The PDK used here is IHP SG13G2 with a modified .lib file: the timing, capacitance and power values were changed, while the .lef, .gds and wire RC files are unchanged. All results below are for the modified .lib, and differ from what the original PDK gives.

<file path="config.mk">
export PLATFORM = ihp-sg13g2
export DESIGN_NAME = fsm_step_ctrl_flat
export DESIGN_NICKNAME = d
export VERILOG_FILES = /design/src/rtl/fsm_step_ctrl_pkg.sv /design/src/rtl/fsm_step_ctrl_if.sv /design/src/rtl/fsm_step_ctrl_btn_debounce.sv /design/src/rtl/fsm_step_ctrl.sv /design/src/flat_wrapper.sv
export SDC_FILE = /design/constraint.sdc
export NUM_CORES = 1
export LEC_CHECK = 0
export BUFFER_PORTS_ARGS = -buffer_cell sg13g2_buf_2
export CORE_AREA = 22 22 85 88
export CTS_CLUSTER_DIAMETER = 50
export CTS_CLUSTER_SIZE = 7
export DETAILED_ROUTE_END_ITERATION = 8
export DIE_AREA = 0 0 107 110
export LIB_FILES = /design/modified/sg13g2_stdcell_typ_1p20V_25C.lib
export PLACE_DENSITY = 0.65
export SETUP_SLACK_MARGIN = 0.5
export SKIP_CTS_REPAIR_TIMING = 1
export SYNTH_ARGS = -nofsm -noshare
export SYNTH_HDL_FRONTEND = slang
export SYNTH_SLANG_ARGS = --single-unit
</file>
<file path="constraint.sdc">
create_clock -name clk -period 2.21 [get_ports clk]
set_input_delay 0.221 -clock clk [delete_from_list [all_inputs] [get_ports clk]]
set_output_delay 0.221 -clock clk [all_outputs]
set_load 0.02 [all_outputs]
</file>
<file path="src/rtl/fsm_step_ctrl_pkg.sv">
// Shared definitions for the sequence-FSM front-end control stage:
// mode state encoding and the counter width helper.
package fsm_ctrl_pkg;

    typedef logic [1:0] state_t;

    localparam state_t ST_STOP = 2'd0;
    localparam state_t ST_RUN  = 2'd1;
    localparam state_t ST_STEP = 2'd2;

    // Width of a counter that runs 0..n-1; never narrower than one bit.
    function automatic int cnt_w(input int n);
        return (n <= 2) ? 1 : $clog2(n);
    endfunction

endpackage

</file>
<file path="src/rtl/fsm_step_ctrl_if.sv">
// Button inputs and FSM drive outputs of the control stage, grouped as one bundle.
interface fsm_step_ctrl_if;

    logic btn_run;
    logic btn_step;
    logic btn_dir;
    logic enable;
    logic up_down;
    logic run_led;

    // Side that drives the buttons and observes the strobes.
    modport master (
        output btn_run, btn_step, btn_dir,
        input  enable, up_down, run_led
    );

    // The control stage itself.
    modport slave (
        input  btn_run, btn_step, btn_dir,
        output enable, up_down, run_led
    );

endinterface

</file>
<file path="src/rtl/fsm_step_ctrl_btn_debounce.sv">
// Conditions one raw push-button: two-flop synchronizer, stability-count
// debouncer and a one-cycle rising-edge press strobe.
module btn_debounce
    import fsm_ctrl_pkg::*;
#(
    parameter int DEB_CYCLES = 4
) (
    input  logic clk,
    input  logic rst,
    input  logic raw,
    output logic level,
    output logic press
);

    localparam int             DW       = cnt_w(DEB_CYCLES);
    localparam logic [DW-1:0]  DEB_LAST = DW'(DEB_CYCLES - 1);

    logic          sync1_q, sync1_d;
    logic          sync2_q, sync2_d;
    logic          deb_q, deb_d;
    logic          deb_prev_q, deb_prev_d;
    logic [DW-1:0] cnt_q, cnt_d;

    // Next-state: shift the synchronizer, count disagreeing samples, accept a new level once stable.
    always_comb begin
        sync1_d    = raw;
        sync2_d    = sync1_q;
        deb_prev_d = deb_q;
        deb_d      = deb_q;
        cnt_d      = '0;
        if (sync2_q != deb_q) begin
            if (cnt_q == DEB_LAST) begin
                deb_d = sync2_q;
            end else begin
                cnt_d = cnt_q + 1'b1;
            end
        end
    end

    // State registers; reset clears the whole chain so no stale press survives.
    always_ff @(posedge clk) begin
        if (rst) begin
            sync1_q    <= 1'b0;
            sync2_q    <= 1'b0;
            deb_q      <= 1'b0;
            deb_prev_q <= 1'b0;
            cnt_q      <= '0;
        end else begin
            sync1_q    <= sync1_d;
            sync2_q    <= sync2_d;
            deb_q      <= deb_d;
            deb_prev_q <= deb_prev_d;
            cnt_q      <= cnt_d;
        end
    end

    assign level = deb_q;
    assign press = deb_q & ~deb_prev_q;

endmodule

</file>
<file path="src/rtl/fsm_step_ctrl.sv">
// Front-end control for the sequence FSM: debounced run/step/dir buttons drive
// a STOP/RUN/STEP mode FSM, a RUN-mode prescaler and the direction register.
module fsm_step_ctrl
    import fsm_ctrl_pkg::*;
#(
    parameter int DEB_CYCLES = 4,
    parameter int PRESC      = 5
) (
    input  logic           clk,
    input  logic           rst,
    fsm_step_ctrl_if.slave bus
);

    localparam int            PW         = cnt_w(PRESC);
    localparam logic [PW-1:0] PRESC_LAST = PW'(PRESC - 1);

    logic          run_press, step_press, dir_press;
    logic [2:0]    btn_level_unused;

    state_t        state_q, state_d;
    logic [PW-1:0] cnt_q, cnt_d;
    logic          up_down_q, up_down_d;

    btn_debounce #(.DEB_CYCLES(DEB_CYCLES)) u_deb_run (
        .clk   (clk),
        .rst   (rst),
        .raw   (bus.btn_run),
        .level (btn_level_unused[0]),
        .press (run_press)
    );

    btn_debounce #(.DEB_CYCLES(DEB_CYCLES)) u_deb_step (
        .clk   (clk),
        .rst   (rst),
        .raw   (bus.btn_step),
        .level (btn_level_unused[1]),
        .press (step_press)
    );

    btn_debounce #(.DEB_CYCLES(DEB_CYCLES)) u_deb_dir (
        .clk   (clk),
        .rst   (rst),
        .raw   (bus.btn_dir),
        .level (btn_level_unused[2]),
        .press (dir_press)
    );

    // State register together with the prescaler and direction flop.
    always_ff @(posedge clk) begin
        if (rst) begin
            state_q   <= ST_STOP;
            cnt_q     <= '0;
            up_down_q <= 1'b1;
        end else begin
            state_q   <= state_d;
            cnt_q     <= cnt_d;
            up_down_q <= up_down_d;
        end
    end

    // Next-state: mode transitions (run beats step in STOP), prescaler counts only while staying in RUN.
    always_comb begin
        state_d   = state_q;
        cnt_d     = '0;
        up_down_d = dir_press ? ~up_down_q : up_down_q;
        case (state_q)
            ST_STOP: begin
                if (run_press) begin
                    state_d = ST_RUN;
                end else if (step_press) begin
                    state_d = ST_STEP;
                end
            end
            ST_RUN: begin
                if (run_press) begin
                    state_d = ST_STOP;
                end
            end
            ST_STEP: begin
                state_d = ST_STOP;
            end
            default: begin
                state_d = ST_STOP;
            end
        endcase
        if ((state_q == ST_RUN) && (state_d == ST_RUN)) begin
            cnt_d = (cnt_q == PRESC_LAST) ? '0 : cnt_q + 1'b1;
        end
    end

    // Moore outputs decoded from the registered state and prescaler.
    always_comb begin
        bus.enable  = (state_q == ST_STEP) ||
                      ((state_q == ST_RUN) && (cnt_q == PRESC_LAST));
        bus.run_led = (state_q == ST_RUN);
        bus.up_down = up_down_q;
    end

endmodule
</file>
<file path="src/flat_wrapper.sv">
// flat-port wrapper written by rule: the top's interface ports become plain ports
module fsm_step_ctrl_flat import fsm_ctrl_pkg::*;
#(
    parameter int DEB_CYCLES = 4,
    parameter int PRESC      = 5
)
  (clk, rst, bus_btn_run, bus_btn_step, bus_btn_dir, bus_enable, bus_up_down, bus_run_led);
  fsm_step_ctrl_if bus_i ();
  input  logic clk;
  input  logic rst;
  input wire logic [$bits(bus_i.btn_run)-1:0] bus_btn_run;
  input wire logic [$bits(bus_i.btn_step)-1:0] bus_btn_step;
  input wire logic [$bits(bus_i.btn_dir)-1:0] bus_btn_dir;
  output wire logic [$bits(bus_i.enable)-1:0] bus_enable;
  output wire logic [$bits(bus_i.up_down)-1:0] bus_up_down;
  output wire logic [$bits(bus_i.run_led)-1:0] bus_run_led;
  assign bus_i.btn_run = bus_btn_run;
  assign bus_i.btn_step = bus_btn_step;
  assign bus_i.btn_dir = bus_btn_dir;
  assign bus_enable = bus_i.enable;
  assign bus_up_down = bus_i.up_down;
  assign bus_run_led = bus_i.run_led;
  fsm_step_ctrl #(.DEB_CYCLES(DEB_CYCLES), .PRESC(PRESC)) u_core (.clk(clk), .rst(rst), .bus(bus_i));
endmodule
</file>
<file path="ihp-sg13g2_excerpts/config.mk">
# Excerpt of ihp-sg13g2/config.mk
# The design's config.mk overrides what is set with ?=.
export DONT_USE_CELLS += \
sg13g2_lgcp_1 \
sg13g2_sighold \
sg13g2_slgcp_1 \
sg13g2_dfrbp_2
export MIN_ROUTING_LAYER    ?= Metal2
export MAX_ROUTING_LAYER    ?= Metal5
</file>
<file path="ihp-sg13g2_excerpts/tech.lef">
# Excerpt of ihp-sg13g2/lef/sg13g2_tech.lef
LAYER Metal2
  TYPE ROUTING ;
  DIRECTION VERTICAL ;
  PITCH 0.48 ;
  WIDTH 0.20 ;
END Metal2
LAYER Metal3
  TYPE ROUTING ;
  DIRECTION HORIZONTAL ;
  PITCH 0.42 ;
  WIDTH 0.20 ;
END Metal3
LAYER Metal4
  TYPE ROUTING ;
  DIRECTION VERTICAL ;
  PITCH 0.48 ;
  WIDTH 0.20 ;
END Metal4
LAYER Metal5
  TYPE ROUTING ;
  DIRECTION HORIZONTAL ;
  PITCH 0.42 ;
  WIDTH 0.20 ;
END Metal5
# Excerpt of ihp-sg13g2/lef/sg13g2_stdcell.lef
SITE CoreSite
  CLASS CORE ;
  SIZE 0.48 BY 3.78 ;
END CoreSite
</file>
<file path="ihp-sg13g2_excerpts/setRC.tcl">
# Excerpt of ihp-sg13g2/setRC.tcl
# kohm/um and pF/um, for estimates until the routed wires are extracted.
set_layer_rc -layer Metal2 -resistance 2.53519E-03 -capacitance 1.69121E-04
set_layer_rc -layer Metal3 -resistance 1.54329E-03 -capacitance 1.82832E-04
set_layer_rc -layer Metal4 -resistance 6.31424E-04 -capacitance 1.66454E-04
set_layer_rc -layer Metal5 -resistance 6.84051E-04 -capacitance 8.57431E-05
set_wire_rc -signal -resistance 2.07259E-03 -capacitance 1.73072E-04
set_wire_rc -clock -resistance 2.48603E-03 -capacitance 1.44812E-04
</file>
<file path="ihp-sg13g2_excerpts/modified/cells.lib">
/* modified .lib (not the original values) */
/* Excerpt of the modified library that the flow read. It holds, for a selection of cell families,
   the type with the most total area after synthesis (run 1). Some cells of the worst setup path
   after layout (run 1) are included. Some of that path's arcs have their delay table, with only the
   index points near the path's slews and loads. Where several tables fit an arc's edges, the
   slowest sets its delay; tables that set no delay on this path are left out. Further tables are
   examples, with their first few index points only. Everything else is left out. */
/* /design/modified/sg13g2_stdcell_typ_1p20V_25C.lib (modified) */
library (sg13g2_stdcell_typ_1p20V_25C) {
  delay_model : table_lookup;
  capacitive_load_unit (1,pf);
  leakage_power_unit : "1pW";
  time_unit : "1ns";
  voltage_unit : "1V";
  nom_voltage : 1.2;
  power_lut_template (POWER_7x7ds1) {
    variable_1 : input_transition_time;
    variable_2 : total_output_net_capacitance;
  }
  lu_table_template (TIMING_DELAY_7x7ds1) {
    variable_1 : input_net_transition;
    variable_2 : total_output_net_capacitance;
  }
  power_lut_template (passive_POWER_7x1ds1) {
    variable_1 : input_transition_time;
  }
  cell (sg13g2_a21oi_1) {
    area : 9.072;
    cell_leakage_power : 104.174;
    pin (Y) {
      direction : "output";
      function : "!((A1*A2)+B1)";
      timing () {
        related_pin : "A1";
        timing_sense : negative_unate;
        timing_type : combinational;
        cell_rise (TIMING_DELAY_7x7ds1) {
          index_1 ("0.0186, 0.0966, 0.174");
          index_2 ("0.001, 0.0234");
          values ( \
            "0.0811546, 0.309156", \
            "0.125681, 0.36531", \
            "0.150054, 0.412522" \
          );
        }
      }
    }
    pin (A1) {
      direction : "input";
      capacitance : 0.00235086;
    }
    pin (A2) {
      direction : "input";
      capacitance : 0.0023786;
    }
    pin (B1) {
      direction : "input";
      capacitance : 0.00224507;
    }
  }
  cell (sg13g2_and4_1) {
    area : 14.5152;
    cell_leakage_power : 129.123;
    pin (X) {
      direction : "output";
      function : "(A*B*C*D)";
      timing () {
        related_pin : "A";
        timing_sense : positive_unate;
        timing_type : combinational;
        cell_rise (TIMING_DELAY_7x7ds1) {
          index_1 ("0.0186, 0.0966, 0.174");
          index_2 ("0.001, 0.0234");
          values ( \
            "0.124023, 0.214348", \
            "0.156807, 0.24788", \
            "0.183583, 0.275656" \
          );
        }
      }
    }
    pin (A) {
      direction : "input";
      capacitance : 0.00220389;
    }
    pin (B) {
      direction : "input";
      capacitance : 0.00232108;
    }
    pin (C) {
      direction : "input";
      capacitance : 0.00231681;
    }
    pin (D) {
      direction : "input";
      capacitance : 0.00232421;
    }
  }
  cell (sg13g2_buf_1) {
    area : 7.2576;
    cell_leakage_power : 99.2853;
    pin (X) {
      direction : "output";
      function : "A";
    }
    pin (A) {
      direction : "input";
      capacitance : 0.00242183;
    }
  }
  cell (sg13g2_buf_2) {
    area : 9.072;
    pin (X) {
      direction : "output";
      function : "A";
      timing () {
        related_pin : "A";
        timing_sense : positive_unate;
        timing_type : combinational;
        cell_rise (TIMING_DELAY_7x7ds1) {
          index_1 ("0.0186, 0.0966");
          index_2 ("0.001, 0.0468");
          values ( \
            "0.0521435, 0.117368", \
            "0.0869628, 0.153192" \
          );
        }
      }
    }
    pin (A) {
      direction : "input";
      capacitance : 0.00280261;
    }
  }
  cell (sg13g2_dfrbpq_1) {
    area : 48.9888;
    cell_leakage_power : 398.202;
    pin (Q) {
      direction : "output";
      function : "IQ";
      timing () {
        related_pin : "CLK";
        timing_sense : non_unate;
        timing_type : rising_edge;
        cell_rise (TIMING_DELAY_7x7ds1) {
          index_1 ("0.0186, 0.0966");
          index_2 ("0.001, 0.0234");
          values ( \
            "0.168817, 0.23928", \
            "0.209394, 0.280478" \
          );
        }
      }
    }
    pin (CLK) {
      direction : "input";
      capacitance : 0.0026312;
      internal_power () {
        rise_power (passive_POWER_7x1ds1) {
          index_1 ("0.0186, 0.0966");
          values ( \
            "0.0143608, 0.0138587" \
          );
        }
      }
    }
    pin (D) {
      direction : "input";
      capacitance : 0.00134864;
    }
    pin (RESET_B) {
      direction : "input";
      capacitance : 0.00483233;
    }
    ff (IQ,IQN) {
      clear : "RESET_B'";
      clocked_on : "CLK";
      next_state : "D";
    }
  }
  cell (sg13g2_inv_1) {
    area : 5.4432;
    cell_leakage_power : 54.8128;
    pin (Y) {
      direction : "output";
      function : "!(A)";
      timing () {
        related_pin : "A";
        timing_sense : negative_unate;
        timing_type : combinational;
        cell_rise (TIMING_DELAY_7x7ds1) {
          index_1 ("0.0186, 0.0966");
          index_2 ("0.001, 0.0234");
          values ( \
            "0.031464, 0.129892", \
            "0.0609451, 0.19489" \
          );
        }
      }
    }
    pin (A) {
      direction : "input";
      capacitance : 0.00306817;
    }
  }
  cell (sg13g2_nand3_1) {
    area : 9.072;
    cell_leakage_power : 73.2352;
    pin (Y) {
      direction : "output";
      function : "!(A*B*C)";
      timing () {
        related_pin : "B";
        timing_sense : negative_unate;
        timing_type : combinational;
        cell_fall (TIMING_DELAY_7x7ds1) {
          index_1 ("0.0966, 0.174");
          index_2 ("0.001, 0.0234");
          values ( \
            "0.133226, 0.374749", \
            "0.162014, 0.427746" \
          );
        }
      }
    }
    pin (A) {
      direction : "input";
      capacitance : 0.00236141;
    }
    pin (B) {
      direction : "input";
      capacitance : 0.00246778;
    }
    pin (C) {
      direction : "input";
      capacitance : 0.00244292;
    }
  }
  cell (sg13g2_nor2b_1) {
    area : 9.072;
    cell_leakage_power : 113.324;
    pin (Y) {
      direction : "output";
      function : "!(A+!B_N)";
      timing () {
        related_pin : "B_N";
        timing_sense : positive_unate;
        timing_type : combinational;
        cell_rise (TIMING_DELAY_7x7ds1) {
          index_1 ("0.0186, 0.0966, 0.174");
          index_2 ("0.001, 0.0234");
          values ( \
            "0.0956145, 0.270255", \
            "0.140221, 0.31519", \
            "0.168895, 0.344106" \
          );
        }
      }
      internal_power () {
        related_pin : "B_N";
        rise_power (POWER_7x7ds1) {
          index_1 ("0.0186, 0.0966");
          index_2 ("0.001, 0.0234");
          values ( \
            "0.00563193, 0.00584783", \
            "0.00550333, 0.00577968" \
          );
        }
      }
    }
    pin (A) {
      direction : "input";
      capacitance : 0.00216338;
    }
    pin (B_N) {
      direction : "input";
      capacitance : 0.00167679;
    }
  }
  cell (sg13g2_o21ai_1) {
    area : 9.072;
    cell_leakage_power : 176.03;
    pin (Y) {
      direction : "output";
      function : "!((A1+A2)*B1)";
      timing () {
        related_pin : "B1";
        timing_sense : negative_unate;
        timing_type : combinational;
        when : "(!A1 * A2)";
        cell_rise (TIMING_DELAY_7x7ds1) {
          index_1 ("0.0966, 0.174");
          index_2 ("0.001, 0.0234");
          values ( \
            "0.0644897, 0.18996", \
            "0.0806409, 0.236651" \
          );
        }
      }
    }
    pin (A1) {
      direction : "input";
      capacitance : 0.00323669;
    }
    pin (A2) {
      direction : "input";
      capacitance : 0.00320698;
    }
    pin (B1) {
      direction : "input";
      capacitance : 0.00308124;
    }
  }
  cell (sg13g2_tiehi) {
    area : 7.2576;
    cell_leakage_power : 44.7109;
    pin (L_HI) {
      direction : "output";
      function : "1";
    }
  }
  cell (sg13g2_xnor2_1) {
    area : 14.5152;
    cell_leakage_power : 292.15;
    pin (Y) {
      direction : "output";
      function : "!(A^B)";
      timing () {
        related_pin : "A";
        timing_sense : non_unate;
        timing_type : combinational;
        cell_rise (TIMING_DELAY_7x7ds1) {
          index_1 ("0.0186, 0.0966, 0.174");
          index_2 ("0.001, 0.0234");
          values ( \
            "0.0810502, 0.277758", \
            "0.122087, 0.325689", \
            "0.14758, 0.367087" \
          );
        }
      }
      internal_power () {
        related_pin : "B";
        rise_power (POWER_7x7ds1) {
          index_1 ("0.0186, 0.0966");
          index_2 ("0.001, 0.0234, 0.039");
          values ( \
            "0.0126479, 0.0125953, 0.0123084", \
            "0.0121118, 0.0123624, 0.0123015" \
          );
        }
      }
    }
    pin (A) {
      direction : "input";
      capacitance : 0.00590288;
    }
    pin (B) {
      direction : "input";
      capacitance : 0.00534273;
    }
  }
}
</file>
(results with the modified .lib)
== Word level (Yosys, flattened, before mapping) ==
Index checks and enable logic that the tools add are counted.
W data, S select, Z words.

* $add $sub $neg: 4
* Equal/unequal tests: 10
* Mux-type cells: 4
* Bitwise logic cells: 11
* Reduce and logical (&&, ||, !) cells: 11

{| class="wikitable"
|+ Operators by type and width
! cell !! number
|-
| $reduce_or A3 Y1 || 4
|-
| $eq A2 B2 Y1 const B || 4
|-
| $not A1 Y1 || 8
|-
| $add A2 B1 Y2 const B || 3
|-
| $mux W2 || 3
|-
| $reduce_and A2 Y1 || 3
|-
| $eq A2 B1 Y1 const B || 2
|-
| $pmux W2 S2 || 1
|-
| $add A3 B1 Y3 const B || 1
|-
| $and A1 B1 Y1 || 3
|-
| $eq A3 B3 Y1 const B || 1
|-
| $ne A1 B1 Y1 || 3
|-
| $logic_and A1 B1 Y1 || 2
|-
| $logic_not A2 Y1 || 1
|-
| $logic_or A1 B1 Y1 || 1
|}

* Register bits after elaboration: 24
* Output and inout port bits: 3
* Word-level logic and storage cells: 58

== Logic depth before layout (Yosys ltp) ==
Gate-level depths: netlist (run 1).

* Word-level depth: 9
* Depth in mapped cells: 3
* Depth with buffers taken out: 3

== Hierarchy ==
A second synthesis (run 1) with hierarchy kept.

* Cell total of the unflattened synthesis: 85
* Area total of the unflattened synthesis: 1814.4 um2

{| class="wikitable"
|+ By module, submodules not included
! module !! times used !! cells an instance !! area an instance (um2) !! sequential area each (um2)
|-
| btn_debounce || 3 || 19 || 431.8 || 293.9
|-
| fsm_step_ctrl || 1 || 28 || 518.9 || 293.9
|}

== Worst setup path after synthesis (run 1) ==
No wires, ideal clock.

* Path type: flip-flop to output port
* Start: register u_core.state_q[0]
* End: output bus_enable
* Arrival time: 0.909 ns
* Path slack: 1.080 ns
* Stages on the path, launching flop included: 4
* Buffers on the path: 0
* Path through: dfrbpq_1 nor2b_1 nand3_1 o21ai_1

* Word-level cells in the longest chain between the ends: 3
* Elaborated cells between the ends (all ways): 4
* Those cells by class: 2 x eq/ne; 2 x reduce/logical

{| class="wikitable"
|+ RTL lines
! item !! RTL line !! text
|-
| start: declaration || fsm_step_ctrl.sv:20 || <nowiki>state_t state_q, state_d;</nowiki>
|-
| start signal: assignment || fsm_step_ctrl.sv:55 || <nowiki>state_q <= state_d;</nowiki>
|-
| $eq A2 B1 Y1 || - ||
|-
| named net bus_run_led || flat_wrapper.sv:16 || <nowiki>output wire logic [$bits(bus_i.run_led)-1:0] bus_run_led;</nowiki>
|-
| $logic_and A1 B1 Y1 || fsm_step_ctrl.sv:94 || <nowiki>((state_q == ST_RUN) && (cnt_q == PRESC_LAST));</nowiki>
|-
| $logic_or A1 B1 Y1 || fsm_step_ctrl.sv:93 || <nowiki>bus.enable = (state_q == ST_STEP) ||</nowiki>
|-
| end: declaration || flat_wrapper.sv:14 || <nowiki>output wire logic [$bits(bus_i.enable)-1:0] bus_enable;</nowiki>
|}

The timed path passes the listed nets, and every way through them passes these cells.

== Worst setup path in the final report (run 1) ==
* Start: register u_core.state_q[0]
* End: output bus_enable

* Word-level cells in the longest chain between the ends: 3
* Elaborated cells between the ends (all ways): 4
* Those cells by class: 2 x eq/ne; 2 x reduce/logical

{| class="wikitable"
|+ RTL lines
! item !! RTL line
|-
| $eq A2 B1 Y1 || fsm_step_ctrl.sv:94
|-
| $logic_and A1 B1 Y1 || fsm_step_ctrl.sv:94
|-
| $logic_or A1 B1 Y1 * || fsm_step_ctrl.sv:93
|}

Every way passes the cells marked *; elsewhere a longest branch is shown, timed or not.

== The excerpt's cells in the synthesized netlist (run 1) ==
{| class="wikitable"
|+ Instances and area
! library cell !! number !! area (um2)
|-
| dfrbpq_1 || 24 || 1175.7
|-
| xnor2_1 || 9 || 130.6
|-
| nor2b_1 || 13 || 117.9
|-
| nand3_1 || 5 || 45.4
|-
| a21oi_1 || 4 || 36.3
|-
| and4_1 || 1 || 14.5
|-
| buf_1 || 2 || 14.5
|-
| inv_1 || 2 || 10.9
|-
| o21ai_1 || 1 || 9.1
|-
| tiehi || 1 || 7.3
|-
| types not in the excerpt (7) || 21 || 183.3
|-
| all cells || 83 || 1745.5
|}

== Slew, load and delay along the final worst setup path (run 1) ==
With extracted wires. A load is pins plus wire; the timer also models wire resistance, so a delay can differ from the table's value at that load.

* Path type: flip-flop to output port
* Clock arrival at the launching flip-flop: 0.1802 ns

{| class="wikitable"
|+ Arcs
! library cell !! arc !! edge in and out !! wire delay to the input (ns) !! input slew (ns) !! load capacitance (pF) !! arc delay (ns) !! arrival at the output (ns)
|-
| dfrbpq_1 || CLK -> Q || rise -> rise || 0.0000 || 0.0594 || 0.0192 || 0.2475 || 0.4276
|-
| nor2b_1 || B_N -> Y || rise -> rise || 0.0002 || 0.0923 || 0.0085 || 0.1963 || 0.6241
|-
| nand3_1 || B -> Y || rise -> fall || 0.0000 || 0.1227 || 0.0034 || 0.1702 || 0.7943
|-
| o21ai_1 || B1 -> Y || fall -> rise || 0.0000 || 0.1095 || 0.0034 || 0.0809 || 0.8752
|-
| buf_2 || A -> X || rise -> rise || 0.0000 || 0.0935 || 0.0236 || 0.1180 || 0.9932
|}

* Arrival time: 0.9936 ns
* Required time: 1.9890 ns
* Path slack: 0.9954 ns

(results with the modified .lib)
==> results of run 1 <==
## worst max path at each step
| stage | startpoint | to | slack, ns |
|---|---|---|---|
| 6_report | u_core.state_q[0] | bus_enable | 1.0 |
| 5_1_grt | u_core.state_q[0] | bus_enable | 0.85 |
| 4_1_cts | u_core.state_q[0] | bus_enable | 0.97 |
| 3_5_place_dp | u_core.state_q[0] | bus_enable | 1.20 |
| 3_3_place_gp | u_core.cnt_q[2] | bus_enable | 1.24 |
| 2_1_floorplan | u_core.state_q[0] | bus_enable | 1.08 |
## synthesized netlist by cell type, drive strengths merged
| library cell | count |
|---|---|
| a21oi | 4 |
| nor3 | 9 |
| buf | 2 |
| inv | 2 |
| nand2 | 6 |
| nor2 | 3 |
| xnor2 | 9 |
| nand3 | 5 |
| and4 | 1 |
| o21ai | 1 |
| nand2b | 2 |
| tiehi | 1 |
| nor2b | 13 |
| dfrbpq | 24 |
| and2 | 1 |
## metrics by stage
step           hold slack, ns  std cells
6_report                0.212        118
3_3_place_gp            0.284        113
3_5_place_dp            0.286        113
5_1_grt                 0.183        118
4_1_cts                 0.199        118
2_1_floorplan           0.281        106
## flip-flops by register name, indices dropped and copies added (netlist names), 2 cells and up
register,cells
u_core.cnt_q,3
u_core.u_deb_step.cnt_q,2
u_core.state_q,2
u_core.u_deb_dir.cnt_q,2
u_core.u_deb_run.cnt_q,2
## layer usage
layer / GRT usage (%) / wire length, um / vias to the layer above
Metal1: - / - / 336
Metal3: 3.76 / 727 / 3
Metal5: 0 / 0 / -
Metal2: 7.68 / 1160 / 211
Metal4: 0 / 27 / 0
## power breakdown
| group | switching (mW) | internal, mW |
|---|---|---|
| Sequential | 0.00188 | 0.764 |
| Combinational | 0.00899 | 0.00871 |
| Clock | 0.0794 | 0.0624 |
| Total | 0.0903 | 0.835 |
## logic make-up (layout without fill, tap and decap cells)
kind of cell    count (synthesis)  in the layout
flops                          24             24
buf+inv                         4             16
simple gates                   40             40
xor+xnor                        9              9
compound gates                  5              5
other cells                     1             24
## worst max-delay path: cells and delay by family (launching register included)
family          cells  cell delay [ns]
simple gates        2             0.37
flops               1             0.25
buf+inv             1             0.12
compound gates      1             0.08
## layout make-up
type / instances / area (sq um) / area share [%]
clock buffers: 5 / 45.4 / 2.24
repair buffers: 9 / 78.0 / 3.86
inverters: 2 / 10.9 / 0.539
multi-input cells: 54 / 537 / 26.6
flip-flops and latches: 24 / 1180 / 58.2
tie cells: 24 / 174 / 8.62
==> flow_summary.toml, run 1 <==
[status]
status = "completed"

[sta]
drv_fanout = 0
min_period_ns = 1.21
fin_tns_setup_ns = 0
fmax_mhz = 823
worst_slew_pin_slew_ns = 0.190
slew_violations = 0
max_slew_margin_pct = 92.4
hold_viol_final = 0
setup_slack_ns = 0.995
rsz0062_at_grt = "false"
skew_ns = 0.00339
period_share_pct = 55.0
finalSetupViolations = 0

[setup_path]
worstSetupPathType = "register to output port"
r2r_cells = 3
r2r_slack_ns = 1.33
crit_fanout = 5
max_stage_delay_ns = 0.25
crit_chain = "nor2b_1, nand3_1, o21ai_1, buf_2"
cp.required_ns = 1.99
reg2reg_to = "u_core.cnt_q[0]"
worst_setup_path_end_kind = "output port"
r2r_start = "u_core.u_deb_run.deb_prev_q"
arrival_ns = 0.99
start_kind = "register"
slowest_stage = "dfrbpq_1"

[die]
die_height_um = 110
die_area_sq_um = 11800
chipWidth_um = 107
core_sq_um = 4040
start_util_pct = 43.2
num_io_pins = 8
num_rows = 17
n_tap_cell = 0

[synthesis]
synth-simple-area-share_pct = 20.7
synth-xor-area-share_pct = 7.48
yosys-mux-area-fraction_pct = 0
yosysUniqueCellTypes = 17
synth_seq_cells = 24
synth_compound_area_share_pct = 2.60
synth_area_sq_um = 1750
ys_seq_area_share_pct = 67.4
synth_comb_area_leader = "simple AND/OR/NAND/NOR gates"
synth_top_area_share_pct = 67.4
yosysWarnings = 1
synth_area_leader_cell = "dfrbpq_1"
postSynthCellCount = 83
syn_avg_cell_area_sq_um = 21.0
synth_top_cells_by_area = "dfrbpq_1 67%, xnor2_1 7.5%, nor2b_1 6.8%"

[finish]
post-route-util_pct = 50.0
area_delta_synth_final_pct = 15.8
fillCellCount = 228
fin_area_sq_um = 2020
final_cell_mix = "24 x dfrbpq_1, 24 x tiehi, 13 x nor2b_1"
nets = 125
drive_above_1_share_pct = 11.9
diodes = 0

[place]
place_ws_ns = 1.20
port_buffers = 7
gp_congestion = 0.474
placedInstanceArea_sq_um = 1980

[routing]
first_pass_iters = 4
totalWireLength_mm = 1.91
via_count = 550
via_per_inst = 4.66
drcViolationCount = 0
ant_nets = 0
first_iter_violations = 22
wl_per_cell_um = 16.2

[power]
power_leakage_nw = 104
finalPower_uw = 926
p_per_area_nw_per_um2 = 458
ir_drop_v = 0.00167

[clock_network]
cts_buffer_depth = 2
cts_inserted_buffers = 5
clock_latency_ns = 0.18
clk_pin_slew_ns = 0.06
h-tree-depth = 2
cts_tree = "done"
clock-sinks = 24
root_buffer = "buf_2"

[min_path]
worstHoldPathCells = 2
hold_path_class = "input pin to register"
hold_end = "u_core.u_deb_step.sync1_q"
hold_path.startpoint = "bus_btn_step"

[job]
maxCapViolCount = 0

[global_route]
antenna_found_initial = 0
grt_usage_pct = 2.75
grt_pass1_wl_mm = 3.28
grt_max_degree = 9
grt_overflow_total = 0
grt_pass1_vias = 581
No activity file was read; power rests on OpenSTA's default activity.
==> run 2: changes to the inputs <==
clock period = 1.3 ns   (was 2.21 ns; I/O delays follow)
(results with the modified .lib)
==> flow_summary.toml, run 2 (synthesis gave the netlist of run 1 again) <==
[die]
num_rows = 17
num_io_pins = 8
n_tap_cell = 0
die_height_um = 110
chipWidth_um = 107
die_area_sq_um = 11800
start_util_pct = 43.2
core_sq_um = 4040

[clock_network]
cts_inserted_buffers = 5
clock_latency_ns = 0.19
root_buffer = "buf_2"
cts_tree = "done"
clk_pin_slew_ns = 0.06
cts_buffer_depth = 2
h-tree-depth = 2
clock-sinks = 24

[sta]
worst_slew_pin_slew_ns = 0.136
fmax_mhz = 937
finalSetupViolations = 0
hold_viol_final = 0
slew_violations = 0
drv_fanout = 0
skew_ns = 0.00837
period_share_pct = 82.1
max_slew_margin_pct = 94.6
min_period_ns = 1.07
fin_tns_setup_ns = 0
rsz0062_at_grt = "true"

[finish]
fillCellCount = 225
fin_area_sq_um = 2160
drive_above_1_share_pct = 19.1
top_register = "u_core.cnt_q"
final_common_cell = "tiehi"
diodes = 0
largest_reg_flops = 3
ff_latch_area_sq_um = 1180
nets = 135
multiInputGateArea_sq_um = 559
final_cell_mix = "24 x tiehi, 20 x dfrbpq_1, 13 x buf_2, 13 x buf_1, 10 x nor2b_1"
area_delta_synth_final_pct = 23.9

[power]
p_seq_share_pct = 79.9
swShare_pct = 10.6
p_comb_share_pct = 1.9
ir_drop_v = 0.00656
switchingPower_uw = 173
p_per_area_nw_per_um2 = 753
clkPwrFrac_pct = 18.2
internal_power_mw = 1.46
power_leakage_nw = 99.6

[setup_path]
max_stage_delay_ns = 0.24
worst_setup_path_end_kind = "output port"
slowest_stage = "dfrbpq_2"
arrival_ns = 0.94
crit_chain = "nor2b_2, nand3_1, o21ai_1, buf_2"
worstSetupPathType = "register to output port"
worst-path-buf-inv = 1
start_kind = "register"
crit_fanout = 5
cp.required_ns = 1.17
r2r_slack_ns = 0.43
crit_family = "simple AND/OR/NAND/NOR gates"

[routing]
ant_nets = 0
first_pass_iters = 3
totalWireLength_mm = 2.19
first_iter_violations = 27
wl_per_cell_um = 16.7
drcViolationCount = 0
via_per_inst = 4.64
via_count = 608

[global_route]
grt_pass1_vias = 634
antenna_found_initial = 0
grt_usage_pct = 2.88
grt_overflow_total = 0
grt_max_degree = 9
grt_pass1_wl_mm = 3.41

[job]
maxCapViolCount = 0

[place]
port_buffers = 7
dpl.hpwl_mm = 1.55
gp_congestion = 0.473
placedInstanceArea_sq_um = 1990

[min_path]
hold_path_class = "input pin to register"

[status]
status = "completed"
[run 2: cell types whose count changed in the layout (fill, tap and decap cells not counted), sizes merged]
| cell | change |
|---|---|
| buf | +13 |
[run 2: layer usage]
layer	global-route usage [%]	vias to the layer above	routed length, um
Metal1	-	360	-
Metal2	7.27	244	1240
Metal3	4.52	4	932
Metal4	0	0	14
Metal5	0	-	0
[run 2: path summary, 6_finish.rpt]
path,startpoint,end,cells after the start
min,bus_btn_run,u_core.u_deb_run.sync1_q,2
max,u_core.state_q[0],bus_enable,4
max reg2reg,u_core.state_q[1],u_core.cnt_q[0],5
min reg2reg,u_core.u_deb_dir.sync1_q,u_core.u_deb_dir.sync2_q,1
[run 2: stage by stage]
stage                     utilization (%)  worst slack [ns]  std cells  power (mW)  hold WS (ns)
after global placement               49.2             0.410        114        1.35         0.288
after floorplan                         -             0.421        106        1.34         0.242
after detailed placement             49.2             0.395        114        1.35         0.289
after CTS                            50.9             0.163        122        1.64        0.0870
final                                53.5             0.232        131        1.63         0.101
after global routing                 53.5             0.141        131        1.67        0.0744
[run 2: power by group through the flow]
stage	Sequential, mW	Combinational, mW	Clock (mW)
floorplan	1.32	0.0213	0
global placement	1.32	0.0295	0
detailed placement	1.32	0.0298	0
CTS	1.30	0.0299	0.308
global route	1.30	0.0362	0.333
finish	1.30	0.0316	0.296
[run 2: cell type report]
| class | instances | area share, % |
|---|---|---|
| Sequential cell | 24 | 54.7 |
| Multi-Input combinational cell | 54 | 25.8 |
| Inverter | 2 | 0.503 |
| Tie cell | 24 | 8.05 |
| Timing Repair Buffer | 19 | 7.80 |
| Clock buffer | 8 | 3.10 |
[run 2: worst register-to-register path, stage delays in order, from the launching register on]
cell and delay (ns):
dfrbpq_2 0.22, buf_1 0.06, nor2_2 0.08, nand3_1 0.16, buf_2 0.11, nor3_1 0.11
==> run 3: changes to the inputs <==
ABC_AREA = 1   (was unset)
PLACE_DENSITY = 0.66   (was 0.65)
clock period = 1.09 ns   (was 1.3 ns; I/O delays follow)
(results with the modified .lib)
==> flow_summary.toml, run 3 <==
[synthesis]
synth_area_sq_um = 1790
yosysWarnings = 1
synth_common_cells = "24 x dfrbpq_1, 15 x nor2_1, 11 x nor3_1"
yosysMostFrequentCell = "dfrbpq_1"
yosys_most_used_dff = "dfrbpq_1"
ys_seq_area_share_pct = 65.6
synth_top_cells_by_area = "dfrbpq_1 66%, nor2_1 6.1%, nor3_1 5.6%"
synth_area_leader_cell = "dfrbpq_1"
syn_avg_cell_area_sq_um = 18.7
synth_top_area_share_pct = 65.6
synth_seq_cells = 24
yosysUniqueCellTypes = 21
postSynthCellCount = 96

[die]
num_io_pins = 8
die_area_sq_um = 11800
num_rows = 17
chipWidth_um = 107
start_util_pct = 44.4
core_sq_um = 4040
die_height_um = 110
n_tap_cell = 0

[finish]
nets = 145
final_cell_mix = "24 x tiehi, 15 x dfrbpq_1, 12 x nor2_1"
largest_reg_flops = 3
post-route-util_pct = 57.1
fillCellCount = 227
final_common_cell = "tiehi"
area_delta_synth_final_pct = 28.7
diodes = 0
fin_area_sq_um = 2310
ff_latch_area_sq_um = 1190
top_register = "u_core.cnt_q"
drive_above_1_share_pct = 36.9
multiInputGateArea_sq_um = 655

[setup_path]
crit_fanout = 3
slowest_stage = "dfrbpq_2"
r2r_start = "u_core.state_q[0]"
start_kind = "register"
critical_path.startpoint = "u_core.cnt_q[2]"
worst-path-buf-inv = 2
worst_setup_path_end_kind = "output port"
crit_family = "simple AND/OR/NAND/NOR gates"
worstSetupPathType = "register to output port"
crit_chain = "inv_2, nor3_2, nand2_2, o21ai_1, buf_2"
arrival_ns = 0.90
max_stage_delay_ns = 0.22
cp.required_ns = 0.98

[sta]
worst_slew_pin_slew_ns = 0.183
fmax_mhz = 995
finalSetupViolations = 0
min_period_ns = 1.00
period_share_pct = 92.2
max_slew_margin_pct = 92.7
hold_viol_final = 0
rsz0062_at_grt = "true"
drv_fanout = 0
skew_ns = 0.00428
slew_violations = 0
fin_tns_setup_ns = 0

[global_route]
grt_usage_pct = 3.20
grt_overflow_total = 0
grt_max_degree = 8
antenna_found_initial = 0
grt_pass1_wl_mm = 3.86
grt_pass1_vias = 671

[clock_network]
clock-sinks = 24
h-tree-depth = 2
cts_tree = "done"
clk_pin_slew_ns = 0.06
cts_inserted_buffers = 5
clock_latency_ns = 0.19
cts_buffer_depth = 2
root_buffer = "buf_2"

[routing]
wl_per_cell_um = 17.1
via_count = 626
via_per_inst = 4.44
first_pass_iters = 3
ant_nets = 0
drcViolationCount = 0
first_iter_violations = 20
totalWireLength_mm = 2.42

[power]
power_leakage_nw = 92.7
finalPower_mw = 1.94
ir_drop_v = 0.00717
internal_power_mw = 1.74
swShare_pct = 10.4
p_seq_share_pct = 80.1
p_comb_share_pct = 2.1
p_per_area_nw_per_um2 = 841
clkPwrFrac_pct = 17.8
switchingPower_uw = 202

[min_path]
hold_path.startpoint = "bus_btn_run"
hold_path_class = "input pin to register"

[place]
gp_congestion = 0.473
port_buffers = 7
dpl.hpwl_mm = 1.69
placedInstanceArea_sq_um = 2090

[status]
status = "completed"

[job]
maxCapViolCount = 0
==> run 3: cell types whose count changed after synthesis, moves of 3 or more <==
cell and change:
nor2b_1 -3, xnor2_1 -6, nand3_1 -5, a21oi_1 -3, inv_1 +5, nor2_1 +13
==> run 3: final cells by class <==
cell class,instances,share of cell area (%)
clock buffer,8,2.91
inverter,9,2.91
multi-input combinational,61,28.4
sequential,24,51.7
tie,24,7.55
timing repair buffer,15,6.60
==> run 3: cell families after synthesis <==
kind of cell	Yosys count	share of synthesized area (%)
AOI/OAI and AO/OA	3	1.52
xor gates and xnor gates	3	2.43
other	1	0.405
buffers and inverters	10	3.54
and+or+nand+nor	55	26.5
DFF	24	65.6
==> run 3: layer usage <==
metal / track usage, % / routed length, um
Metal2: 7.97 / 1540
Metal3: 5.13 / 878
Metal4: 0 / 0
Metal5: 0 / 0
==> run 3: final timing paths <==
kind | to | slack [ns] | cells after the start
worst max-delay path | bus_enable | 0.09 | 5
worst min-delay path | u_core.u_deb_run.sync1_q | 0.08 | 2
worst max register to register | u_core.cnt_q[0] | 0.22 | 6
worst min register to register | u_core.state_q[1] | 0.30 | 1
==> run 3: power groups by stage <==
stage	logic (mW)	clock network [mW]	registers [mW]
floorplan	0.0276	0	1.58
global placement	0.0372	0	1.58
detailed placement	0.0380	0	1.58
CTS	0.0381	0.362	1.55
global route	0.0462	0.388	1.55
finish	0.0405	0.346	1.55
==> run 3: through the flow <==
stage	hold WS, ns	setup slack (ns)	instances
2_1_floorplan	0.176	0.232	119
3_3_place_gp	0.262	0.182	126
3_5_place_dp	0.262	0.165	126
4_1_cts	0.0702	-0.0716	134
5_1_grt	0.0694	-0.0200	141
6_report	0.0822	0.0850	141
